[config.mk]
export PLATFORM = ihp-sg13g2
export DESIGN_NAME = note_player
export DESIGN_NICKNAME = d
export VERILOG_FILES = /design/src/rtl/note_player_pkg.sv /design/src/rtl/note_player_rom.sv /design/src/rtl/note_player.sv
export SDC_FILE = /design/constraint.sdc
export NUM_CORES = 1
export LEC_CHECK = 0
export BUFFER_PORTS_ARGS = -buffer_cell sg13g2_buf_2
export CAP_MARGIN = 40
export CORE_MARGIN = 20
export CORE_UTILIZATION = 50
export DETAILED_ROUTE_END_ITERATION = 8
export GPL_TIMING_DRIVEN = 0
export HOLD_SLACK_MARGIN = 0.1
export PLACE_DENSITY_LB_ADDON = 0.15
export SLEW_MARGIN = 20
export SYNTH_ARGS = -nofsm -noshare
export SYNTH_HDL_FRONTEND = slang
export SYNTH_SLANG_ARGS = --single-unit
[constraint.sdc]
create_clock -name clk -period 1.3 [get_ports clk]
set_input_delay 0.13 -clock clk [delete_from_list [all_inputs] [get_ports clk]]
set_output_delay 0.13 -clock clk [all_outputs]
set_load 0.005 [all_outputs]
[src/rtl/note_player_pkg.sv]
// Shared types and constants for the note player: field widths, FSM encoding
// and the note-number to phase-increment table (2^20 fraction per 48 kHz sample).
package note_player_pkg;

  localparam int NOTE_W         = 6;
  localparam int DUR_W          = 6;
  localparam int STEP_W_DEFAULT = 20;

  typedef enum logic {
    IDLE    = 1'b0,
    PLAYING = 1'b1
  } state_t;

  localparam logic [NOTE_W-1:0] NOTE_REST = '0;

  // round(440 * 2^((n-49)/12) * 2^20 / 48000); entry 0 is the rest.
  localparam logic [STEP_W_DEFAULT-1:0] STEP_TABLE [64] = '{
    20'd0,     20'd601,   20'd636,   20'd674,   20'd714,   20'd757,   20'd802,   20'd850,
    20'd900,   20'd954,   20'd1010,  20'd1070,  20'd1134,  20'd1201,  20'd1273,  20'd1349,
    20'd1429,  20'd1514,  20'd1604,  20'd1699,  20'd1800,  20'd1907,  20'd2021,  20'd2141,
    20'd2268,  20'd2403,  20'd2546,  20'd2697,  20'd2858,  20'd3028,  20'd3208,  20'd3398,
    20'd3600,  20'd3815,  20'd4041,  20'd4282,  20'd4536,  20'd4806,  20'd5092,  20'd5395,
    20'd5715,  20'd6055,  20'd6415,  20'd6797,  20'd7201,  20'd7629,  20'd8083,  20'd8563,
    20'd9072,  20'd9612,  20'd10184, 20'd10789, 20'd11431, 20'd12110, 20'd12830, 20'd13593,
    20'd14402, 20'd15258, 20'd16165, 20'd17127, 20'd18145, 20'd19224, 20'd20367, 20'd21578
  };

endpackage

[src/rtl/note_player_rom.sv]
// Combinational note-number to frequency-step lookup; the rest note maps to 0.
module frequency_rom
  import note_player_pkg::*;
#(
  parameter int STEP_W = STEP_W_DEFAULT
) (
  input  logic [NOTE_W-1:0] note,
  output logic [STEP_W-1:0] step
);

  always_comb begin
    step = '0;
    if (note != NOTE_REST) begin
      step = STEP_W'(STEP_TABLE[note]);
    end
  end

endmodule

[src/rtl/note_player.sv]
// Plays note/duration pairs for a number of beats and serves frequency steps to the DDS stage.
// Optional build macro NOTE_PLAYER_RELEASE_EN silences the last beat of notes lasting 2+ beats.
module note_player
  import note_player_pkg::*;
#(
  parameter int BEAT_DIV = 1000,
  parameter int STEP_W   = STEP_W_DEFAULT
) (
  input  logic              clk,
  input  logic              reset,
  input  logic              play_enable,
  input  logic [5:0]        note_to_load,
  input  logic [5:0]        duration_to_load,
  input  logic              load_new_note,
  input  logic              generate_next_sample,
  output logic              note_done,
  output logic [STEP_W-1:0] frequency_step,
  output logic              sample_ready
);

  localparam int              BEAT_W    = (BEAT_DIV > 1) ? $clog2(BEAT_DIV) : 1;
  localparam logic [BEAT_W-1:0] BEAT_LAST = BEAT_W'(BEAT_DIV - 1);

  state_t              state;
  state_t              state_nxt;
  logic [NOTE_W-1:0]   note_q;
  logic [DUR_W-1:0]    remaining;
  logic [BEAT_W-1:0]   beat_cnt;
  logic                counting;
  logic                beat_tick;
  logic                note_expire;
  logic                release_mute;
  logic [STEP_W-1:0]   rom_step;
  logic [STEP_W-1:0]   step_src;

  assign counting    = (state == PLAYING) && play_enable;
  assign beat_tick   = counting && (beat_cnt == BEAT_LAST);
  assign note_expire = beat_tick && (remaining == DUR_W'(1));

  always_ff @(posedge clk or negedge reset) begin
    if (!reset) begin
      state <= IDLE;
    end else begin
      state <= state_nxt;
    end
  end

  // A load always wins, even on the cycle the previous note expires.
  always_comb begin
    state_nxt = state;
    unique case (state)
      IDLE: begin
        if (load_new_note) begin
          state_nxt = PLAYING;
        end
      end
      PLAYING: begin
        if (load_new_note) begin
          state_nxt = PLAYING;
        end else if (note_expire) begin
          state_nxt = IDLE;
        end
      end
      default: state_nxt = IDLE;
    endcase
  end

  always_ff @(posedge clk or negedge reset) begin
    if (!reset) begin
      note_q    <= '0;
      remaining <= '0;
      beat_cnt  <= '0;
      note_done <= 1'b0;
    end else begin
      note_done <= note_expire;
      if (load_new_note) begin
        note_q    <= note_to_load;
        remaining <= (duration_to_load == '0) ? DUR_W'(1) : duration_to_load;
        beat_cnt  <= '0;
      end else if (beat_tick) begin
        beat_cnt  <= '0;
        remaining <= remaining - DUR_W'(1);
      end else if (counting) begin
        beat_cnt  <= beat_cnt + BEAT_W'(1);
      end
    end
  end

`ifdef NOTE_PLAYER_RELEASE_EN
  logic long_note;

  always_ff @(posedge clk or negedge reset) begin
    if (!reset) begin
      long_note <= 1'b0;
    end else if (load_new_note) begin
      long_note <= (duration_to_load >= DUR_W'(2));
    end
  end

  // remaining==1 marks the final beat of the note.
  assign release_mute = long_note && (remaining == DUR_W'(1));
`else
  assign release_mute = 1'b0;
`endif

  frequency_rom #(
    .STEP_W(STEP_W)
  ) u_rom (
    .note(note_q),
    .step(rom_step)
  );

  always_comb begin
    step_src = '0;
    if (counting && !release_mute) begin
      step_src = rom_step;
    end
  end

  always_ff @(posedge clk or negedge reset) begin
    if (!reset) begin
      frequency_step <= '0;
      sample_ready   <= 1'b0;
    end else begin
      sample_ready <= generate_next_sample;
      if (generate_next_sample) begin
        frequency_step <= step_src;
      end
    end
  end

endmodule

==> results of run 1 <==
[repair_timing]
action,4_1_cts,5_1_grt
cloned,0,0
setup endpoints to repair,14,13
endpoints found under the hold margin,12,0
pin swaps,6,11
resized for setup,28,43
setup buffers,7,5
hold buffers,12,0
[power by group through the flow]
| stage | Clock [mW] | Combinational (mW) | Sequential [mW] |
|---|---|---|---|
| detailed placement | 0 | 0.743 | 1.82 |
| global route | 0.620 | 0.957 | 1.81 |
| floorplan | 0 | 0.468 | 1.82 |
| CTS | 0.569 | 0.799 | 1.80 |
| global placement | 0 | 0.695 | 1.82 |
| finish | 0.553 | 0.901 | 1.80 |
[worst max-delay path by stage]
stage	startpoint	endpoint	slack [ps]	depth (start not counted)
after CTS	note_q[2]	frequency_step[4]	5	9
after global routing	note_q[3]	frequency_step[4]	-70	9
after floorplan	state	remaining[3]	310	6
after global placement	note_q[4]	frequency_step[8]	120	6
final	note_q[3]	frequency_step[4]	-40	9
after detailed placement	note_q[3]	frequency_step[4]	-280	9
[area by class of cell]
cell class,instances,area share
buffer,42,0.0655
inverter,20,0.0165
sequential,40,0.284
tie,5,0.00524
multi-input combinational,316,0.459
timing repair buffer,95,0.152
clock buffer,9,0.0189
[placed cells by master, fill, tap and decap left out, types with 5 or more instances in the layout]
cell type,instances
nor4_1,6
nor4_2,5
nor2b_1,11
nor3_1,11
buf_2,57
dfrbpq_1,38
dlygate4sd3_1,12
and2_1,7
nor2_1,32
buf_4,25
buf_8,11
nand2b_1,7
a21o_1,6
a21oi_1,30
a22oi_1,17
inv_1,17
or2_1,6
a221oi_1,16
xnor2_1,14
nand2_1,39
buf_1,41
tielo,5
o21ai_1,59
nand3_1,15
[cells by family after synthesis]
| logic type | after synthesis | synth area share |
|---|---|---|
| xor+xnor | 17 | 0.0442 |
| flops | 40 | 0.351 |
| mux | 2 | 0.00650 |
| buf+inv | 62 | 0.0943 |
| simple gates | 168 | 0.268 |
| compound gates | 129 | 0.235 |
| other cells | 1 | 0.00130 |
[through the flow]
step                      cells  hold slack, ps  utilization  power (mW)  cell area [µm²]
after global placement      455             238        0.550        2.51             5900
after CTS                   522             102        0.620        3.17             6660
after detailed placement    494             238        0.577        2.57             6190
after global routing        527             104        0.645        3.39             6920
final                       527             116        0.645        3.26             6920
after floorplan             423             162            -        2.29             5610
[layer usage]
layer   global-route usage  share of wire  vias to the layer above
Metal2               0.228           0.42                     1631
Metal1                   -              -                     1705
Metal3               0.155           0.42                      333
Metal4             0.00931           0.12                       73
Metal5                   0          0.031                        -
[worst register-to-register path, delay by kind of cell, from the launching register on]
kind	cells	stage delay [ps]
AO/OA/AOI/OAI	3	450
buffers and inverters	4	320
AND/OR/NAND/NOR	2	240
flip-flops	1	200
[flip-flops by register name, summed over array words and instances, names as in the netlist]
register / count
state: 1
note_done: 1
note_q: 6
remaining: 6
frequency_step: 15
sample_ready: 1
beat_cnt: 10
==> run metrics, run 1 <==
outcome complete, but fails checks; failing checks negative setup slack; Via Count 3742; R2R cell count 9; H-tree Lvls 3; critical path fanouts, max 8; total of max-cap violations 0; Final HPWL DP 11200 µm; Yosys top cell area share 0.351; WL Metal4 1870 µm; P_leak 284 nW; Worst path most repeated cell buf_8; Avg Cell Area, Syn 13.3 µm²; Slew HR 0.881; PD cells 471 mW/mm²; share of cells above drive strength 1 0.228; hold path start duration_to_load[0]; Comb pwr share 0.277; pre-CTS WS -282 ps; Detailed Routing Iterations Pass 1 5; antenna-violating nets left 0; initial antenna violation count 0; total negative setup slack -36.7 ps; Final WS setup -36.7 ps; nets@finish 546; WP buf/inv 4; CP delay by family, top compound AO/OA/AOI/OAI gates; Synth area leaders dfrbpq_1 35%, o21ai_1 9.6%, nand2_1 5.3%, a21oi_1 5.0%, nor2_1 4.3%; flops & latches, synth 40; 1st-iter DRT viols 418; post-route clock skew 11.2 ps; Rows 27; first-pass GRT wire length 23400 µm; Die Height 146 µm; vias per cell 7.10; wire length on Metal2 6480 µm; final cycle utilization of the critical path 1.03; multi-input combinational cell area 0.00317 mm²; Critical Path Start Type flop; data required time at the worst endpoint 1420 ps; clock root cell buf_4; Synth Instances 419; Worst setup EP type flop; sinks on the clock net 40; r2r endpoint frequency_step[4]; chip width 146 µm; Reg2Reg Setup Slack -40 ps; Die ar. 0.0212 mm²; GRT overflow 0; # Taps 0; Synth Warn # 1; Crit path arrival time 1450 ps; Max Clk Rate 748 MHz; Psw 839 µW; Slew @ Worst Pin 298 ps; vias in the first global route 3647; Detail Route Metal3 WL 6500 µm; CTS tree done; CTS Buf Count 9; final setup fails 1; Reg-to-Reg Start note_q[3]; Crit Path Category flop to flop; max incr delay on CP 210 ps; Starting Density 0.520; Seq pwr share 0.554; CP Cell Sequence buf_8 > buf_8 > buf_8 > buf_8 > nor2b_2 > a22oi_1 > a221oi_1 > nor3_2 > a21o_1; maximum VDD drop 5700 µV; fin crit period 1340 ps; Clock Latency Late Sink 240 ps; CTS clock-pin slew for the worst setup and hold paths 50 ps; most numerous cell in the Yosys netlist o21ai_1; max-slew violations 0; CP max-delay cell a221oi_1; GP Congestion 0.512; HP Class input port to flop; area leader, netlist dfrbpq_1; dominant synthesized flop cell dfrbpq_1; Synth top cells by count 59 x o21ai_1, 41 x nand2_1, 40 x dfrbpq_1; Core Area 0.0107 mm²; Top Ports 39; Pint 2.42 mW; Synth cell types 35; Remaining DRCs 0; area delta synth->final 24.0%; largest net degree at the start of global routing 9; Routed WL 15300 µm; drt wl/cell 29.1 µm; max-fanout violation count 0; Mapped Area 0.00558 mm²; Hold Violations, Final 0; Fillers 550; Worst Hold Depth 3; Sw Ratio 0.258; GRT Resource Usage Total 0.0957; IO Port Bufs 32; Clk pwr share 0.170; sequential area share after synthesis 0.351; FF/Latch Area 0.00196 mm²; Worst Hold End remaining[0]; clock buffer depth 2; diode count 0
No activity file was read; power rests on OpenSTA's default activity.
==> run 2: changes to the inputs <==
--- a/config.mk
+++ b/config.mk
@@ -6,7 +6,7 @@
 export NUM_CORES = 1
 export LEC_CHECK = 0
 export BUFFER_PORTS_ARGS = -buffer_cell sg13g2_buf_2
-export CAP_MARGIN = 40
+export CAP_MARGIN = 20
 export CORE_MARGIN = 20
 export CORE_UTILIZATION = 50
 export DETAILED_ROUTE_END_ITERATION = 8
==> constraint.sdc (replaced) <==
create_clock -name clk -period 1.1 [get_ports clk]
set_input_delay 0.11 -clock clk [delete_from_list [all_inputs] [get_ports clk]]
set_output_delay 0.11 -clock clk [all_outputs]
set_load 0.005 [all_outputs]
==> run 2 against run 1 <==
The flow still finishes with violations (negative setup slack); final cell count up 7.0%; combinational power up 44%; worst hold slack improved by 30 ps; flip-flop and latch count did not move; utilization grew 7.1 points; register-to-register slack got worse by 140 ps; via count increased by 8.8%; maximum frequency is 5.0% higher; wire length increased by 16%; clock power grew 20%; total power grew 26%; critical path type unchanged; critical endpoint is now frequency_step[6].
==> run metrics, run 2 (same netlist as run 1, synthesis figures left out) <==
Detail Route Metal3 WL 7040 µm (was 6500 µm); total negative setup slack -1750 ps (was -36.7 ps); Die ar. 0.0212 mm² (unchanged); antenna-violating nets left 0 (unchanged); initial antenna violation count 0 (unchanged); 1st-iter DRT viols 478 (was 418); Via Count 4072 (was 3742); pre-CTS WS -482 ps (was -282 ps); clock root cell buf_4 (unchanged); vias in the first global route 3885 (was 3647); diode count 0 (unchanged); Slew @ Worst Pin 312 ps (was 298 ps); GRT overflow 0 (unchanged); largest net degree at the start of global routing 9 (unchanged); Clock Latency Late Sink 240 ps (about the same); Final WS setup -173 ps (was -36.7 ps); Crit path arrival time 1380 ps (was 1450 ps); critical path fanouts, max 8 (unchanged); wire length on Metal2 7020 µm (was 6480 µm); area delta synth->final 37.6% (was 24.0%); maximum VDD drop 8800 µV (was 5700 µV); Final Power 4.10 mW (was 3.26 mW); # Taps 0 (unchanged); Rows 27 (unchanged); GRT Resource Usage Total 0.106 (was 0.0957); Core Area 0.0107 mm² (unchanged); final setup fails 13 (was 1); Hold Violations, Final 0 (unchanged); CTS tree done (unchanged); fin area 0.00768 mm² (was 0.00692 mm²); final cycle utilization of the critical path 1.16 (was 1.03); outcome complete, but fails checks (unchanged); sinks on the clock net 40 (unchanged); Largest Register frequency_step (unchanged); Critical Path Start Type flop (unchanged); PD cells 533 mW/mm² (was 471 mW/mm²); first-pass GRT wire length 25600 µm (was 23400 µm); WL Metal4 3160 µm (was 1870 µm); chip width 146 µm (unchanged); Detailed Routing Iterations Pass 1 5 (unchanged); failing checks negative setup slack (unchanged); Worst setup EP type flop (unchanged); most frequent cells in the layout 62 x buf_2, 59 x o21ai_1, 58 x buf_1, 37 x nand2_1, 31 x dfrbpq_1 (was 59 x o21ai_1, 57 x buf_2, 41 x buf_1, 39 x nand2_1, 38 x dfrbpq_1); largest registers frequency_step x15, beat_cnt x10 (unchanged); post-route clock skew 10.8 ps (was 11.2 ps); Crit Path Category flop to flop (unchanged); Slew HR 0.876 (was 0.881); Routed WL 17700 µm (was 15300 µm); IO Port Bufs 32 (unchanged); clock buffer depth 2 (unchanged); total of max-cap violations 0 (unchanged); CTS clock-pin slew for the worst setup and hold paths 50 ps (about the same); H-tree Lvls 3 (unchanged); max-fanout violation count 0 (unchanged); Remaining DRCs 0 (unchanged); drt wl/cell 31.4 µm (was 29.1 µm); share of cells above drive strength 1 0.305 (was 0.228); Die Height 146 µm (unchanged); Top Ports 39 (unchanged); RSZ-0062 raised after global routing true; fin crit period 1270 ps (was 1340 ps); vias per cell 7.22 (was 7.10); Final HPWL DP 11200 µm (unchanged); CTS Buf Count 9 (unchanged); Final Util 0.716 (was 0.645); most common cell after layout, fill and taps aside buf_2 (was o21ai_1); HP Class input port to flop (unchanged); Post-DP Area 0.00619 mm² (unchanged); nets@finish 583 (was 546); max FFs per register 15 (unchanged); Starting Density 0.520 (unchanged); data required time at the worst endpoint 1210 ps (was 1420 ps); max-slew violations 0 (unchanged); GP Congestion 0.512 (unchanged); P_leak 264 nW (was 284 nW); Max Clk Rate 785 MHz (was 748 MHz)
run 2: critical path: stages, from the launching register on:
cell and delay, ps:
dfrbpq_2 200, buf_8 80, inv_1 110, buf_2 130, buf_2 150, nor3_1 80, a221oi_1 190, a22oi_1 120
a22oi_1 80
run 2: power by group:
group          internal [mW]  switching, mW
clock                  0.300          0.361
combinational          0.607          0.690
sequential              2.09         0.0445
run 2: per-stage QoR:
| stage | cells | hold WS [ps] |
|---|---|---|
| 4_1_cts | 545 | 135 |
| 6_report | 564 | 145 |
| 3_3_place_gp | 455 | 218 |
| 2_1_floorplan | 423 | 142 |
| 5_1_grt | 564 | 136 |
| 3_5_place_dp | 494 | 218 |
run 2: repair_timing:
action                                  CTS  global route
hold buffers                             13             0
endpoints found under the setup margin   19            27
endpoints found under the hold margin    13             0
pin swaps                                32            41
setup buffers                            30            22
gates resized for setup                 103            45
run 2: final cells by class:
type | instances | area [µm²]
fillers | 456 | 3050
repair buffers | 132 | 1560
flip-flops and latches | 40 | 1980
tie cells | 5 | 36.3
plain buffers | 42 | 555
clock buffers | 9 | 131
inverters | 20 | 116
multi-input cells | 316 | 3300
run 2: final timing paths:
check | start | to | slack, ps | cells after the start
setup / recovery | note_q[2] | frequency_step[6] | -170 | 8
hold / removal | load_new_note | remaining[1] | 150 | 3
setup reg to reg | note_q[2] | frequency_step[6] | -170 | 8
hold reg to reg | frequency_step[13] | frequency_step[13] | 290 | 2
max in group asynchronous | reset | beat_cnt[5] | 360 | 4
min in group asynchronous | reset | state | 390 | 3
run 2: routing by layer:
layer / share of wire / global-route usage
Metal5: 0.026 / 0.00150
Metal3: 0.40 / 0.159
Metal4: 0.18 / 0.0225
Metal2: 0.40 / 0.253
==> run 3: changes to the inputs <==
--- a/config.mk
+++ b/config.mk
@@ -8,7 +8,7 @@
 export BUFFER_PORTS_ARGS = -buffer_cell sg13g2_buf_2
 export CAP_MARGIN = 20
 export CORE_MARGIN = 20
-export CORE_UTILIZATION = 50
+export CORE_UTILIZATION = 40
 export DETAILED_ROUTE_END_ITERATION = 8
 export GPL_TIMING_DRIVEN = 0
 export HOLD_SLACK_MARGIN = 0.1
==> run 3 against run 2 <==
The flow still finishes with violations (negative setup slack); clock power is 3.2% lower; highest routed layer unchanged; non-clock buffer count fell by 6; final cell count is 1.1% lower; wire length down 6.9%; worst setup slack improved by 23 ps; die area grew 18%; combinational power is 4% lower; worst hold slack worse by 10 ps; global-route usage decreased by 1.8 points; critical endpoint is now frequency_step[7]; final area shrank 0.19%; maximum frequency grew 1.9%.
==> run metrics, run 3 (same netlist as run 1, synthesis figures left out) <==
multi-input combinational cell area 0.00329 mm² (was 0.00330 mm²); FF/Latch Area 0.00197 mm² (was 0.00198 mm²); Core Area 0.0133 mm² (was 0.0107 mm²); Sw Ratio 0.257 (was 0.267); Largest Register frequency_step (unchanged); initial antenna violation count 0 (unchanged); Max Clk Rate 800 MHz (was 785 MHz); CP Cell Sequence buf_2 > buf_1 > nor2_1 > a21oi_1 > o21ai_1 > a221oi_1 > or3_1 (was buf_8 > inv_1 > buf_2 > buf_2 > nor3_1 > a221oi_1 > a22oi_1 > a22oi_1); share of cells above drive strength 1 0.283 (was 0.305); GRT Resource Usage Total 0.0878 (was 0.106); Comb pwr share 0.311 (was 0.317); max-fanout violation count 0 (unchanged); # Taps 0 (unchanged); most common cell after layout, fill and taps aside buf_1 (was buf_2); HP Class input port to flop (unchanged); Fin Hold WS 135 ps (was 145 ps); final setup fails 13 (unchanged); nets@finish 577 (was 583); CTS Buf Count 9 (unchanged); total of max-cap violations 0 (unchanged); Slew @ Worst Pin 322 ps (was 312 ps); critical path fanouts, max 8 (unchanged); clock buffer depth 2 (unchanged); 1st-iter DRT viols 413 (was 478); area delta synth->final 37.3% (was 37.6%); chip width 158 µm (was 146 µm); maximum VDD drop 7220 µV (was 8800 µV); failing checks negative setup slack (unchanged); Clock Latency Late Sink 230 ps (was 240 ps); CTS tree done (unchanged); cell count after placement 494 (unchanged); Routed WL 16500 µm (was 17700 µm); Final WS setup -150 ps (was -173 ps); Worst setup EP type flop (unchanged); Final Power 4.03 mW (was 4.10 mW); Rows 30 (was 27); H-tree Lvls 3 (unchanged); Crit Path Category flop to flop (unchanged); Remaining DRCs 0 (unchanged); RSZ-0062 raised after global routing true (unchanged); Pint 2.99 mW (was 3.00 mW); max incr delay on CP 200 ps (about the same); Top Ports 39 (unchanged); final cycle utilization of the critical path 1.14 (was 1.16); WP buf/inv 2 (was 4); Slew HR 0.872 (was 0.876); GRT overflow 0 (unchanged); Die Height 158 µm (was 146 µm); vias per cell 6.99 (was 7.22); first-pass GRT wire length 24400 µm (was 25600 µm); post-route clock skew 6.82 ps (was 10.8 ps); Detailed Routing Iterations Pass 1 5 (unchanged); largest net degree at the start of global routing 9 (unchanged); CTS clock-pin slew for the worst setup and hold paths 50 ps (about the same); Psw 1.04 mW (was 1.09 mW); fin area 0.00767 mm² (was 0.00768 mm²); GP Congestion 0.509 (was 0.512); Crit path arrival time 1370 ps (was 1380 ps); Seq pwr share 0.530 (was 0.522); largest registers frequency_step x15, beat_cnt x10 (unchanged); max-slew violations 0 (unchanged); clock root cell buf_4 (unchanged); data required time at the worst endpoint 1220 ps (was 1210 ps); sinks on the clock net 40 (unchanged); Die ar. 0.0250 mm² (was 0.0212 mm²); Via Count 3898 (was 4072); fin crit period 1250 ps (was 1270 ps); antenna-violating nets left 0 (unchanged); Critical Path Start Type flop (unchanged); IO Port Bufs 32 (unchanged); CP max-delay cell dfrbpq_1 (was dfrbpq_2); vias in the first global route 3798 (was 3885); outcome complete, but fails checks (unchanged); drt wl/cell 29.5 µm (was 31.4 µm); Fillers 727 (was 456); Post-DP Area 0.00619 mm² (unchanged); Final HPWL DP 11200 µm (about the same); PD cells 526 mW/mm² (was 533 mW/mm²); Hold Violations, Final 0 (unchanged); diode count 0 (unchanged); P_leak 413 nW (was 264 nW); Starting Density 0.419 (was 0.520); most frequent cells in the layout 60 x buf_1, 59 x o21ai_1, 50 x buf_2, 37 x nand2_1, 34 x dfrbpq_1 (was 62 x buf_2, 59 x o21ai_1, 58 x buf_1, 37 x nand2_1, 31 x dfrbpq_1); max FFs per register 15 (unchanged); CP delay by family, top simple AND/OR/NAND/NOR gates (was buffers and inverters); fin cells 558 (was 564); Clk pwr share 0.159 (was 0.161)
[run 3: power by group through the flow]
stage          clock network [mW]  registers [mW]  logic, mW
2_1_floorplan                   0            2.15      0.553
3_3_place_gp                    0            2.15      0.833
3_5_place_dp                    0            2.15      0.876
4_1_cts                     0.658            2.13       1.09
5_1_grt                     0.709            2.15       1.32
6_report                    0.640            2.14       1.25
[run 3: path summary, 6_finish.rpt]
kind,slack [ps],from,to,cells past startpoint
worst max-delay path,-150,note_q[5],frequency_step[7],7
worst min-delay path,130,load_new_note,beat_cnt[0],3
worst max register to register,-150,note_q[5],frequency_step[7],7
worst min register to register,290,frequency_step[13],frequency_step[13],2
max in group asynchronous,300,reset,remaining[1],4
min in group asynchronous,360,reset,beat_cnt[7],3
[run 3: repair_timing]
action / CTS / global route
hold buffers: 13 / 0
pin swaps: 25 / 32
hold endpoints to repair: 13 / 0
setup buffers: 23 / 20
gates resized for setup: 84 / 53
setup endpoints to repair: 21 / 26
[run 3: stage by stage]
stage | worst slack, ps | utilization | TNS, ps
6_report | -150 | 0.575 | -1340
5_1_grt | -182 | 0.575 | -1980
4_1_cts | -137 | 0.541 | -904
3_5_place_dp | -433 | 0.464 | -5200
3_3_place_gp | -100 | 0.443 | -379
2_1_floorplan | 109 | - | 0
[run 3: final cells by class]
cell class	instances	area share
Timing Repair Buffer	126	0.203
Sequential cell	40	0.257
Multi-Input combinational cell	316	0.429
Clock buffer	9	0.0170
Buffer	42	0.0748
Inverter	20	0.0151
Tie cell	5	0.00473
[run 3: routing by layer]
layer	GRT usage	vias up	wire (µm)
Metal1	-	1773	-
Metal2	0.203	1708	6540
Metal3	0.141	382	7070
Metal4	0.0158	35	2590
Metal5	0	-	260
[run 3: tightest hold or removal path, cell delays in order]
cell	delay, ps
buf_2	80
buf_1	100
nor2_1	40
